File: src/rtl/rom_access_arbiter.sv
// ---------------------------------------------------------------------------
// rom_access_arbiter
//
// Shares one combinational program ROM (16-bit word, 8-bit address) between
// the instruction-fetch (IF) and data-load (DL) requesters. A winning address
// is registered onto ROM_ADDR and held for WAIT_CYCLES cycles. The ROM word is
// then captured and returned to the granted requester with a one-cycle
// RVALID pulse.
//
// Handshake: a requester raises REQ with a stable ADDR. It keeps both until it
// sees its one-cycle GNT pulse. REQ must then be dropped, or moved to a new
// address, by the following edge. Read data comes back later as a one-cycle
// RVALID pulse, and RDATA holds its value until the next capture for that
// requester. There is no back-pressure on the return path.
//
// Ports:
//   CLK        in   1   system clock, rising edge
//   RST_N      in   1   synchronous active-low reset
//   IF_REQ     in   1   fetch request
//   IF_ADDR    in   8   fetch address
//   IF_GNT     out  1   pulse: fetch request accepted
//   IF_RDATA   out  16  fetched word (valid with IF_RVALID, then held)
//   IF_RVALID  out  1   pulse: IF_RDATA updated
//   DL_*              same as IF_* for the data-load requester
//   ERR        out  1   pulse with RVALID when the served address >= ROM_DEPTH
//   BUSY       out  1   high while an access is in flight (exposes FSM state)
//   ROM_ADDR   out  8   registered ROM address
//   ROM_VALUE  in   16  ROM data, combinational from ROM_ADDR
//
// Parameters:
//   WAIT_CYCLES  ROM access cycles, from the grant edge to the capture edge
//                (legal range 1..15)
//   ROM_DEPTH    number of implemented ROM words
// ---------------------------------------------------------------------------
module rom_access_arbiter #(
   parameter int WAIT_CYCLES = 1,
   parameter int ROM_DEPTH   = 8
) (
   input  logic        CLK,
   input  logic        RST_N,
   input  logic        IF_REQ,
   input  logic [7:0]  IF_ADDR,
   output logic        IF_GNT,
   output logic [15:0] IF_RDATA,
   output logic        IF_RVALID,
   input  logic        DL_REQ,
   input  logic [7:0]  DL_ADDR,
   output logic        DL_GNT,
   output logic [15:0] DL_RDATA,
   output logic        DL_RVALID,
   output logic        ERR,
   output logic        BUSY,
   output logic [7:0]  ROM_ADDR,
   input  logic [15:0] ROM_VALUE
);

   typedef enum logic {IDLE = 1'b0, ACCESS = 1'b1} state_t;

   localparam logic [3:0] cnt_load  = 4'(WAIT_CYCLES - 1);
   // One bit wider than the address, so a depth of 256 is still representable.
   localparam logic [8:0] depth_lim = 9'(ROM_DEPTH);
   localparam logic       own_if    = 1'b0;
   localparam logic       own_dl    = 1'b1;

   state_t      state_q, state_d;
   logic [7:0]  addr_q, addr_d;
   logic        owner_q, owner_d;
   logic        last_q, last_d;
   logic [3:0]  cnt_q, cnt_d;
   logic        if_gnt_q, if_gnt_d, dl_gnt_q, dl_gnt_d;
   logic        if_rvalid_q, if_rvalid_d, dl_rvalid_q, dl_rvalid_d;
   logic        err_q, err_d;
   logic [15:0] if_rdata_q, if_rdata_d, dl_rdata_q, dl_rdata_d;
   logic        pick_dl;
   logic        out_of_range;
   logic [15:0] word;

   always_comb begin
      state_d      = state_q;
      addr_d       = addr_q;
      owner_d      = owner_q;
      last_d       = last_q;
      cnt_d        = cnt_q;
      if_gnt_d     = 1'b0;
      dl_gnt_d     = 1'b0;
      if_rvalid_d  = 1'b0;
      dl_rvalid_d  = 1'b0;
      err_d        = 1'b0;
      if_rdata_d   = if_rdata_q;
      dl_rdata_d   = dl_rdata_q;
      // DL wins when it is alone, or on a tie when IF was served last.
      pick_dl      = DL_REQ && (!IF_REQ || (last_q == own_if));
      out_of_range = ({1'b0, addr_q} >= depth_lim);
      word         = out_of_range ? 16'h0000 : ROM_VALUE;

      case (state_q)
         IDLE: begin
            if (IF_REQ || DL_REQ) begin
               addr_d   = pick_dl ? DL_ADDR : IF_ADDR;
               owner_d  = pick_dl;
               last_d   = pick_dl;
               if_gnt_d = !pick_dl;
               dl_gnt_d = pick_dl;
               cnt_d    = cnt_load;
               state_d  = ACCESS;
            end
         end
         ACCESS: begin
            if (cnt_q != 4'd0) begin
               cnt_d = cnt_q - 4'd1;
            end else begin
               if (owner_q == own_dl) begin
                  dl_rdata_d  = word;
                  dl_rvalid_d = 1'b1;
               end else begin
                  if_rdata_d  = word;
                  if_rvalid_d = 1'b1;
               end
               err_d   = out_of_range;
               state_d = IDLE;
            end
         end
         default: state_d = IDLE;
      endcase
   end

   always_ff @(posedge CLK) begin
      if (!RST_N) begin
         state_q     <= IDLE;
         addr_q      <= 8'h00;
         owner_q     <= own_if;
         last_q      <= own_dl;
         cnt_q       <= 4'd0;
         if_gnt_q    <= 1'b0;
         dl_gnt_q    <= 1'b0;
         if_rvalid_q <= 1'b0;
         dl_rvalid_q <= 1'b0;
         err_q       <= 1'b0;
         if_rdata_q  <= 16'h0000;
         dl_rdata_q  <= 16'h0000;
      end else begin
         state_q     <= state_d;
         addr_q      <= addr_d;
         owner_q     <= owner_d;
         last_q      <= last_d;
         cnt_q       <= cnt_d;
         if_gnt_q    <= if_gnt_d;
         dl_gnt_q    <= dl_gnt_d;
         if_rvalid_q <= if_rvalid_d;
         dl_rvalid_q <= dl_rvalid_d;
         err_q       <= err_d;
         if_rdata_q  <= if_rdata_d;
         dl_rdata_q  <= dl_rdata_d;
      end
   end

   assign IF_GNT    = if_gnt_q;
   assign DL_GNT    = dl_gnt_q;
   assign IF_RVALID = if_rvalid_q;
   assign DL_RVALID = dl_rvalid_q;
   assign IF_RDATA  = if_rdata_q;
   assign DL_RDATA  = dl_rdata_q;
   assign ERR       = err_q;
   assign BUSY      = (state_q == ACCESS);
   assign ROM_ADDR  = addr_q;

endmodule

File: config.mk
export PLATFORM = asap7
export DESIGN_NAME = rom_access_arbiter
export DESIGN_NICKNAME = d
export VERILOG_FILES = /design/src/rtl/rom_access_arbiter.sv
export SDC_FILE = /design/constraint.sdc
export NUM_CORES = 1
export LEC_CHECK = 0
export ABC_AREA = 0
export BUFFER_PORTS_ARGS = -buffer_cell BUFx2_ASAP7_75t_R
export CAP_MARGIN = 10
export CORE_UTILIZATION = 50
export CORNER = BC
export CTS_CLUSTER_DIAMETER = 5
export DETAILED_ROUTE_END_ITERATION = 12
export HOLD_SLACK_MARGIN = 3.0
export PLACE_DENSITY = 0.83
export SETUP_SLACK_MARGIN = 50.0
export SKIP_LAST_GASP = 1
export SLEW_MARGIN = 10
export SYNTH_ARGS = -nofsm -noshare
export SYNTH_HDL_FRONTEND = slang
export SYNTH_SLANG_ARGS = --single-unit
File: constraint.sdc
# times in ps, capacitances in fF
create_clock -name CLK -period 200 [get_ports CLK]
set_input_delay 30 -clock CLK [delete_from_list [all_inputs] [get_ports CLK]]
set_output_delay 30 -clock CLK [all_outputs]
set_load 2 [all_outputs]
==> flow_metrics.tcl, run 1 <==
set metrics [dict create \
    holdCritPathClass "in -> reg" \
    fin_nets 423 \
    whs_ps 8.915 \
    dp.cells 421 \
    max_slew_margin_pct 80.30 \
    regArea_um2 15.21 \
    m2_usage_pct 17.26 \
    htreeDepth 2 \
    ctsLongestPathBuffers 2 \
    dieArea_um2 108.7 \
    synth_nets 325 \
    multi_input_comb_area_um2 16.34 \
    io_buffers 81 \
    dr_wl_m4_um 94 \
    n_antenna_cell 0 \
    die_w_um 10.42 \
    path_clk_slew_ps 37 \
    ios 82 \
    tns_ps 0 \
    finalCritPeriodShare_pct 81.90 \
    crit_type "reg -> reg" \
    postRouteAntennaNets 0 \
    place_hpwl_um 508.8 \
    synth_area_um2 35.49 \
    use_m4_pct 4.767 \
    fp.coreArea_um2 67.80 \
    drt-initial-drc-count 57 \
    cp_max_fo 10 \
    vias_per_cell 6.145 \
    holdBufCountCts 0 \
    worst_pin_slew_ps 63.04 \
    avgSynthCellArea_um2 0.1228 \
    hold_viol_final 0 \
    cap_violations 0 \
    firstDrtPassIters 4 \
    globalRouteOverflowTotal 0 \
    clock_latency_ps 42 \
    clkSinkCount 52 \
    wirelength_um 733 \
    synth.ff_latch_count 52 \
    cts_tree "done" \
    busiest_layer "M2" \
    synth_warnings 1 \
    synth_top_flop_cell "DFFHQNx1" \
    wl_m2_um 275 \
    use_m3_pct 15.71 \
    peakVddDrop_mv 5.775 \
    synth_cell_types 21 \
    clock_skew_ps 3.850 \
    rsz0062_at_grt "yes" \
    power_density_nw_per_um2 19320 \
    first_global_vias 2626 \
    die_h_um 10.42 \
    grt_pass1_wl_um 1180 \
    power_mw 0.8872 \
    async_reset_ff_share_pct 0 \
    setup_viol 0 \
    cp-end-kind "flip-flop" \
    syn_to_final_growth_pct 29.37 \
    root_buffer "BUFx2" \
    fin_cells 447 \
    fin_crit_ps 163.8 \
    ys_seq_area_share_pct 42.73 \
    netlist_instances 289 \
    p_leak_nw 30.07 \
    wl_per_cell_um 1.640 \
    worstPathArrival_ps 198 \
    place.gp.congestion 0.5169 \
    vias 2747 \
    nFillCells 380 \
    track_usage_pct 8.193 \
    drc_errors 0 \
    start_util_pct 52.34 \
    m3_length_um 338 \
    rows 30 \
    fmax_ghz 6.105 \
    outcome "finished clean" \
    cts_buffers 5 \
    grt_max_degree 30 \
    drive_gt1_share_pct 48.84 \
    worstSetupStartpointType "flip-flop" \
    final_core_util_pct 67.72 \
    final_max_slew_viol_count 0 \
    critPathRequiredTime_ps 235 \
]
state kept, by name (all words and copies together) (netlist names):
signal     cells
ROM_ADDR       8
DL_RVALID      1
IF_RDATA      16
owner_q        1
IF_GNT         1
DL_GNT         1
BUSY           1
cnt_q          4
last_q         1
DL_RDATA      16
IF_RVALID      1
ERR            1
metal layers:
metal  vias up  part of all wire (%)
M1        1129                     -
M2        1414                    38
M3         173                    46
M4          31                    13
M5           0                   3.3
M6           0                     0
M7           -                     0
layout make-up:
type | count | share of cell area [%]
Multi-Input combinational cell | 166 | 35.60
Sequential cell | 52 | 33.12
Timing Repair Buffer | 110 | 20.10
Inverter | 52 | 5.113
Tap cell | 60 | 3.811
Clock buffer | 7 | 2.255
cells in the mapped netlist (2+ instances only):
master | instances | area, µm²
NAND2x1 | 2 | 0.1750
AND3x1 | 36 | 3.149
NOR2x1 | 37 | 3.237
OAI21x1 | 2 | 0.2333
AOI21x1 | 2 | 0.2333
BUFx6f | 5 | 0.7290
BUFx3 | 2 | 0.1750
OR3x1 | 6 | 0.5249
OA21x2 | 52 | 5.307
OA211x2 | 8 | 0.9331
INVx1 | 51 | 2.231
AND5x2 | 2 | 0.5832
AND2x2 | 4 | 0.3499
BUFx2 | 13 | 0.9477
DFFHQNx1 | 52 | 15.16
AO21x1 | 10 | 0.8748
cells by family (layout without fill, tap and decap cells):
logic type / count (synthesis) / in the layout / share of synthesized area (%)
buffers and inverters: 72 / 169 / 11.83
flip-flops: 52 / 52 / 42.73
AND/OR/NAND/NOR: 90 / 90 / 23.66
AO/OA/AOI/OAI: 75 / 76 / 21.77
through the flow:
| step | setup WS [ps] | instance area, µm² |
|---|---|---|
| after CTS | 38.67 | 45.34 |
| final | 36.20 | 45.91 |
| after floorplan | 35.35 | 35.56 |
| after global routing | 33.06 | 45.91 |
| after global placement | 32.36 | 42.50 |
| after detailed placement | 30.56 | 42.50 |
path summary, 6_finish.rpt:
check / end / depth (start not counted) / startpoint / slack, ps
min: IF_RDATA[5]$_SDFFE_PN0P_ / 3 / ROM_VALUE[5] / 9
min reg2reg: DL_RDATA[12]$_SDFFE_PN0P_ / 2 / DL_RDATA[12]$_SDFFE_PN0P_ / 53
max reg2reg: IF_RDATA[4]$_SDFFE_PN0P_ / 5 / cnt_q[1]$_SDFFE_PN0P_ / 36
max: IF_RDATA[4]$_SDFFE_PN0P_ / 5 / cnt_q[1]$_SDFFE_PN0P_ / 36
layout by cell type, fill, tap and decap left out, drive strengths merged, types with 3 or more instances in the layout:
cell type  instances
OA21              53
AND5               3
NOR2              37
DFFHQN            52
OA211              8
INV               52
OR3                6
AND3              36
BUF              117
AO21              10
AND2               4
worst max-delay path, stage by stage, from the launching register on:
cell and delay, ps:
DFFHQNx1 46, AND2x4 18, AND5x2 38, BUFx12f 18, AND3x1 18, OA21x2 15
power breakdown:
part	switching [mW]	internal, mW
registers	0.0109	0.416
clock network	0.126	0.135
logic	0.0994	0.0992
total	0.236	0.651
timing repair:
item / in CTS / in global routing
gates cloned: 3 / 1
setup buffers: 10 / 5
setup endpoints to repair: 40 / 41
resized for setup: 20 / 1
pin swaps: 7 / 9
Power figures use the tool's default switching activity.
==> inputs of run 2 (changes only) <==
--- a/config.mk
+++ b/config.mk
@@ -5,7 +5,7 @@
 export SDC_FILE = /design/constraint.sdc
 export NUM_CORES = 1
 export LEC_CHECK = 0
-export ABC_AREA = 0
+export ABC_AREA = 1
 export BUFFER_PORTS_ARGS = -buffer_cell BUFx2_ASAP7_75t_R
 export CAP_MARGIN = 10
 export CORE_UTILIZATION = 50
@@ -13,7 +13,7 @@
 export CTS_CLUSTER_DIAMETER = 5
 export DETAILED_ROUTE_END_ITERATION = 12
 export HOLD_SLACK_MARGIN = 3.0
-export PLACE_DENSITY = 0.83
+export PLACE_DENSITY = 0.82
 export SETUP_SLACK_MARGIN = 50.0
 export SKIP_LAST_GASP = 1
 export SLEW_MARGIN = 10
==> constraint.sdc (replaced) <==
# times in ps, capacitances in fF
create_clock -name CLK -period 170 [get_ports CLK]
set_input_delay 25.5 -clock CLK [delete_from_list [all_inputs] [get_ports CLK]]
set_output_delay 25.5 -clock CLK [all_outputs]
set_load 2 [all_outputs]
==> flow_metrics.tcl, run 2 <==
set metrics [dict create \
    hold_viol_final 0 \
    path_clk_slew_ps 37 \
    pwr-share-clk_pct 15.8 \
    cp-end-kind "flip-flop" \
    finalCritPeriodShare_pct 94.24 \
    synth_cell_types 28 \
    place.gp.congestion 0.5273 \
    htreeDepth 2 \
    grt_pass1_wl_um 1365 \
    fp.coreArea_um2 80.35 \
    drt-initial-drc-count 31 \
    async_reset_ff_share_pct 0 \
    cts_tree "done" \
    ys_seq_area_share_pct 36.80 \
    vias_per_cell 5.647 \
    yosysTopAreaCellShare_pct 36.80 \
    synth_top_flop_cell "DFFHQNx1" \
    fmax_ghz 6.242 \
    synth_area_um2 41.20 \
    worstSetupStartpointType "flip-flop" \
    cts_buffers 5 \
    netlist_instances 323 \
    fin_cells 564 \
    final_max_slew_viol_count 0 \
    track_usage_pct 8.525 \
    drc_errors 0 \
    clkSinkCount 52 \
    dp.cells 476 \
    dieArea_um2 122.7 \
    n_antenna_cell 0 \
    ios 82 \
    synth_area_leaders "DFFHQNx1, NOR2x1, OAI21x1" \
    cap_violations 0 \
    rows 33 \
    p_leak_nw 39.11 \
    synth_most_common_cell "INVx1" \
    layout_common_cells "BUFx3, INVx1, BUFx2" \
    avgSynthCellArea_um2 0.1276 \
    holdCritPathClass "in -> reg" \
    start_util_pct 51.28 \
    max_slew_margin_pct 70.36 \
    die_w_um 11.08 \
    synthTopCellsByCount "INVx1, DFFHQNx1, NOR2x1" \
    setup_slack_ps 9.797 \
    rrSetupSlack_ps 10 \
    crit_type "reg -> reg" \
    synth_nets 359 \
    critPathRequiredTime_ps 203 \
    rsz0062_at_grt "yes" \
    dp_slack_ps 8.797 \
    wirelength_um 902 \
    io_buffers 81 \
    drive_gt1_share_pct 50.60 \
    tns_ps 0 \
    firstDrtPassIters 4 \
    peakVddDrop_mv 6.984 \
    seq_power_share_pct 40.0 \
    setup_viol 0 \
    switchingPower_mw 0.5185 \
    power_density_nw_per_um2 23450 \
    synth.ff_latch_count 52 \
    cp_max_fo 7 \
    synth_warnings 1 \
    die_h_um 11.08 \
    pwr-share-comb_pct 44.2 \
    worstPathArrival_ps 193 \
    fin_crit_ps 160.2 \
    vias 3185 \
    clock_latency_ps 44 \
    p_int_mw 0.8832 \
    postRouteAntennaNets 0 \
    switching_share_pct 36.99 \
    root_buffer "BUFx2" \
    place_hpwl_um 590.5 \
    fin_nets 533 \
    syn_to_final_growth_pct 45.05 \
    wl_per_cell_um 1.599 \
    ctsLongestPathBuffers 2 \
    clock_skew_ps 5.140 \
    yosys.area.top_type "DFFHQNx1" \
    layout_commonest_cell "BUFx3" \
    grt_max_degree 38 \
    globalRouteOverflowTotal 0 \
    outcome "finished clean" \
    first_global_vias 3126 \
    worst_pin_slew_ps 94.85 \
]
-- run 2: cells by family after synthesis --
logic type / share of synthesized area, %
xor gates and xnor gates: 0.7785
DFF: 36.80
and+or+nand+nor: 31.39
buffers and inverters: 12.21
AOI/OAI and AO/OA: 18.83
-- run 2: power groups by stage --
stage          Clock (mW)  Sequential [mW]  Combinational (mW)
2_1_floorplan           0            0.575               0.377
3_3_place_gp            0            0.575               0.473
3_5_place_dp            0            0.576               0.477
4_1_cts             0.224            0.558               0.575
5_1_grt             0.237            0.563               0.644
6_report            0.222            0.560               0.620
-- run 2: through the flow --
step	util (%)	instance area, µm²	total power [mW]	hold WS, ps
global placement	62.51	50.23	1.049	37.75
floorplan	-	42.18	0.9522	29.66
CTS	70.91	56.98	1.357	4.915
detailed placement	62.51	50.23	1.053	38.24
finish	74.38	59.76	1.402	4.909
global route	74.38	59.76	1.443	2.776
-- run 2: worst max-delay path: stages, from the launching register on --
cell and delay [ps]:
DFFHQNx2 52, NAND3x2 24, NOR3x2 22, BUFx3 21, INVx6 9, NOR2x1 12
NOR2x2 8
-- run 2: layout make-up --
cell class / count / area [µm²]
Clock buffer: 6 / 0.4811
Timing Repair inverter: 4 / 0.3791
Fill cell: 362 / 20.59
Inverter: 72 / 3.587
Timing Repair Buffer: 177 / 15.95
Clock inverter: 2 / 0.1750
Multi-Input combinational cell: 185 / 22.02
Tap cell: 66 / 1.925
Sequential cell: 52 / 15.25
-- run 2: path summary, 6_finish.rpt --
kind                             from                         to  cells after the start
max             cnt_q[1]$_SDFFE_PN0P_  IF_RDATA[15]$_SDFFE_PN0P_                      6
max reg2reg     cnt_q[1]$_SDFFE_PN0P_  IF_RDATA[15]$_SDFFE_PN0P_                      6
min                        DL_ADDR[6]   ROM_ADDR[6]$_SDFFE_PN0P_                      4
min reg2reg  ROM_ADDR[0]$_SDFFE_PN0P_   ROM_ADDR[0]$_SDFFE_PN0P_                      2
-- run 2: metal layers --
| metal | vias to the layer above | wire [µm] | track usage, % |
|---|---|---|---|
| M1 | 1318 | - | - |
| M2 | 1644 | 281 | 15.87 |
| M3 | 168 | 488 | 18.82 |
| M4 | 55 | 85 | 3.285 |
| M5 | 0 | 46 | 3.345 |
| M6 | 0 | 0 | 0 |
| M7 | - | 0 | 0 |
-- run 2: timing repair --
item                       4_1_cts  5_1_grt
cloned                           2        3
gates resized for setup         62       22
setup buffers                   40       17
hold buffers                    17        1
hold endpoints to repair         9        1
pin swaps                       13       10
setup endpoints to repair       97       98
==> inputs of run 3 (changes only) <==
==> constraint.sdc (replaced) <==
# times in ps, capacitances in fF
create_clock -name CLK -period 170 [get_ports CLK]
set_input_delay 34 -clock CLK [delete_from_list [all_inputs] [get_ports CLK]]
set_output_delay 34 -clock CLK [all_outputs]
set_load 2 [all_outputs]
==> flow_metrics.tcl, run 3 (same netlist as run 2, synthesis figures left out) <==
set metrics [dict create \
    path_clk_slew_ps 35 \
    clock_latency_ps 42 \
    worst_pin_slew_ps 73.39 \
    cts_buffers 5 \
    ios 82 \
    cp-end-kind "flip-flop" \
    worstSetupStartpointType "flip-flop" \
    n_antenna_cell 0 \
    dp_slack_ps 6.408 \
    max_slew_margin_pct 77.07 \
    worstSetupPathDepth 6 \
    cts_tree "done" \
    fin_nets 532 \
    place.gp.congestion 0.5311 \
    crit_path_top_delay_cell "DFFHQNx2" \
    critPathRequiredTime_ps 204 \
    fin_area_um2 59.71 \
    peakVddDrop_mv 7.663 \
    crit_type "reg -> reg" \
    clkSinkCount 52 \
    grt_pass1_wl_um 1319 \
    start_util_pct 51.28 \
    fmax_ghz 6.102 \
    cpPeakStageDelay_ps 54 \
    track_usage_pct 8.223 \
    power_density_nw_per_um2 23660 \
    fin_cells 562 \
    holdCritPathClass "in -> reg" \
    layout_commonest_cell "BUFx3" \
    die_h_um 11.08 \
    postRouteAntennaNets 0 \
    drive_gt1_share_pct 51.01 \
    htreeDepth 2 \
    syn_to_final_growth_pct 44.90 \
    final_max_slew_viol_count 0 \
    grt_max_degree 26 \
    critPathTopFamily "simple AND/OR/NAND/NOR gates" \
    vias_per_cell 5.649 \
    root_buffer "BUFx2" \
    io_buffers 81 \
    path_cells "INVx6, NAND2x2, NOR3x2, INVx8, NOR2x1, NOR2x2" \
    cap_violations 0 \
    setup_slack_ps 6.114 \
    rows 33 \
    wl_per_cell_um 1.681 \
    die_w_um 11.08 \
    fin_crit_ps 163.9 \
    firstDrtPassIters 3 \
    hold_depth 3 \
    dp.cells 473 \
    crit_buf_inv 2 \
    first_global_vias 3131 \
    power_mw 1.412 \
    dieArea_um2 122.7 \
    drt-initial-drc-count 36 \
    fp.coreArea_um2 80.35 \
    worstPathArrival_ps 198 \
    layout_common_cells "BUFx3, INVx1, BUFx2" \
    wirelength_um 945 \
    post_dp_cell_area_um2 49.79 \
    drc_errors 0 \
    finalCritPeriodShare_pct 96.40 \
    place_hpwl_um 584.8 \
    vias 3175 \
    r2r_cells 6 \
    whs_ps 4.390 \
    outcome "finished clean" \
    setup_viol 0 \
    globalRouteOverflowTotal 0 \
    rsz0062_at_grt "yes" \
    cp_max_fo 16 \
    p_leak_nw 38.68 \
    ctsLongestPathBuffers 2 \
    hold_viol_final 0 \
    clock_skew_ps 4.310 \
]
==> run 3: report_power, final <==
group | internal (mW) | switching, mW
registers | 0.533 | 0.0260
logic | 0.295 | 0.348
clock network | 0.0602 | 0.151
total | 0.888 | 0.525
==> run 3: final timing paths <==
check	startpoint	to	slack (ps)
setup / recovery	BUSY$_SDFF_PN0_	DL_RDATA[15]$_SDFFE_PN0P_	6
hold / removal	IF_ADDR[6]	ROM_ADDR[6]$_SDFFE_PN0P_	4
setup reg to reg	BUSY$_SDFF_PN0_	DL_RDATA[15]$_SDFFE_PN0P_	6
hold reg to reg	last_q$_SDFFE_PN1P_	last_q$_SDFFE_PN1P_	39
==> run 3: routing by layer <==
metal / vias up / track usage [%] / routed length, µm
M2: 1608 / 15.64 / 308
M1: 1315 / - / -
M4: 65 / 3.712 / 88
M3: 187 / 17.69 / 486
M6: 0 / 0 / 0
M5: 0 / 2.901 / 61
M7: - / 0 / 0
==> run 3: repair_timing <==
| action | 4_1_cts | 5_1_grt |
|---|---|---|
| pin swaps | 7 | 17 |
| hold buffers | 11 | 4 |
| setup buffers | 40 | 23 |
| gates resized for setup | 74 | 18 |
| gates cloned | 2 | 2 |
| endpoints found under the hold margin | 7 | 4 |
| setup endpoints to repair | 98 | 98 |
==> run 3: through the flow <==
step,setup TNS (ps),utilization [%]
finish,0,74.31
global route,-0.2699,74.31
CTS,0,70.42
detailed placement,0,61.97
global placement,0,61.97
floorplan,-131.2,-
==> run 3: layout make-up <==
| cell class | count | area (µm²) |
|---|---|---|
| Multi-Input combinational cell | 185 | 22.39 |
| Fill cell | 331 | 20.65 |
| Timing Repair Buffer | 177 | 15.75 |
| Sequential cell | 52 | 15.22 |
| Inverter | 72 | 3.601 |
| Tap cell | 66 | 1.925 |
| Clock buffer | 6 | 0.4811 |
| Timing Repair inverter | 3 | 0.2333 |
| Clock inverter | 1 | 0.1021 |
==> run 3: worst register-to-register path: stages (launching register included) <==
cell,delay [ps]
DFFHQNx2,54
INVx6,9
NAND2x2,19
NOR3x2,27
INVx8,19
NOR2x1,20
NOR2x2,9
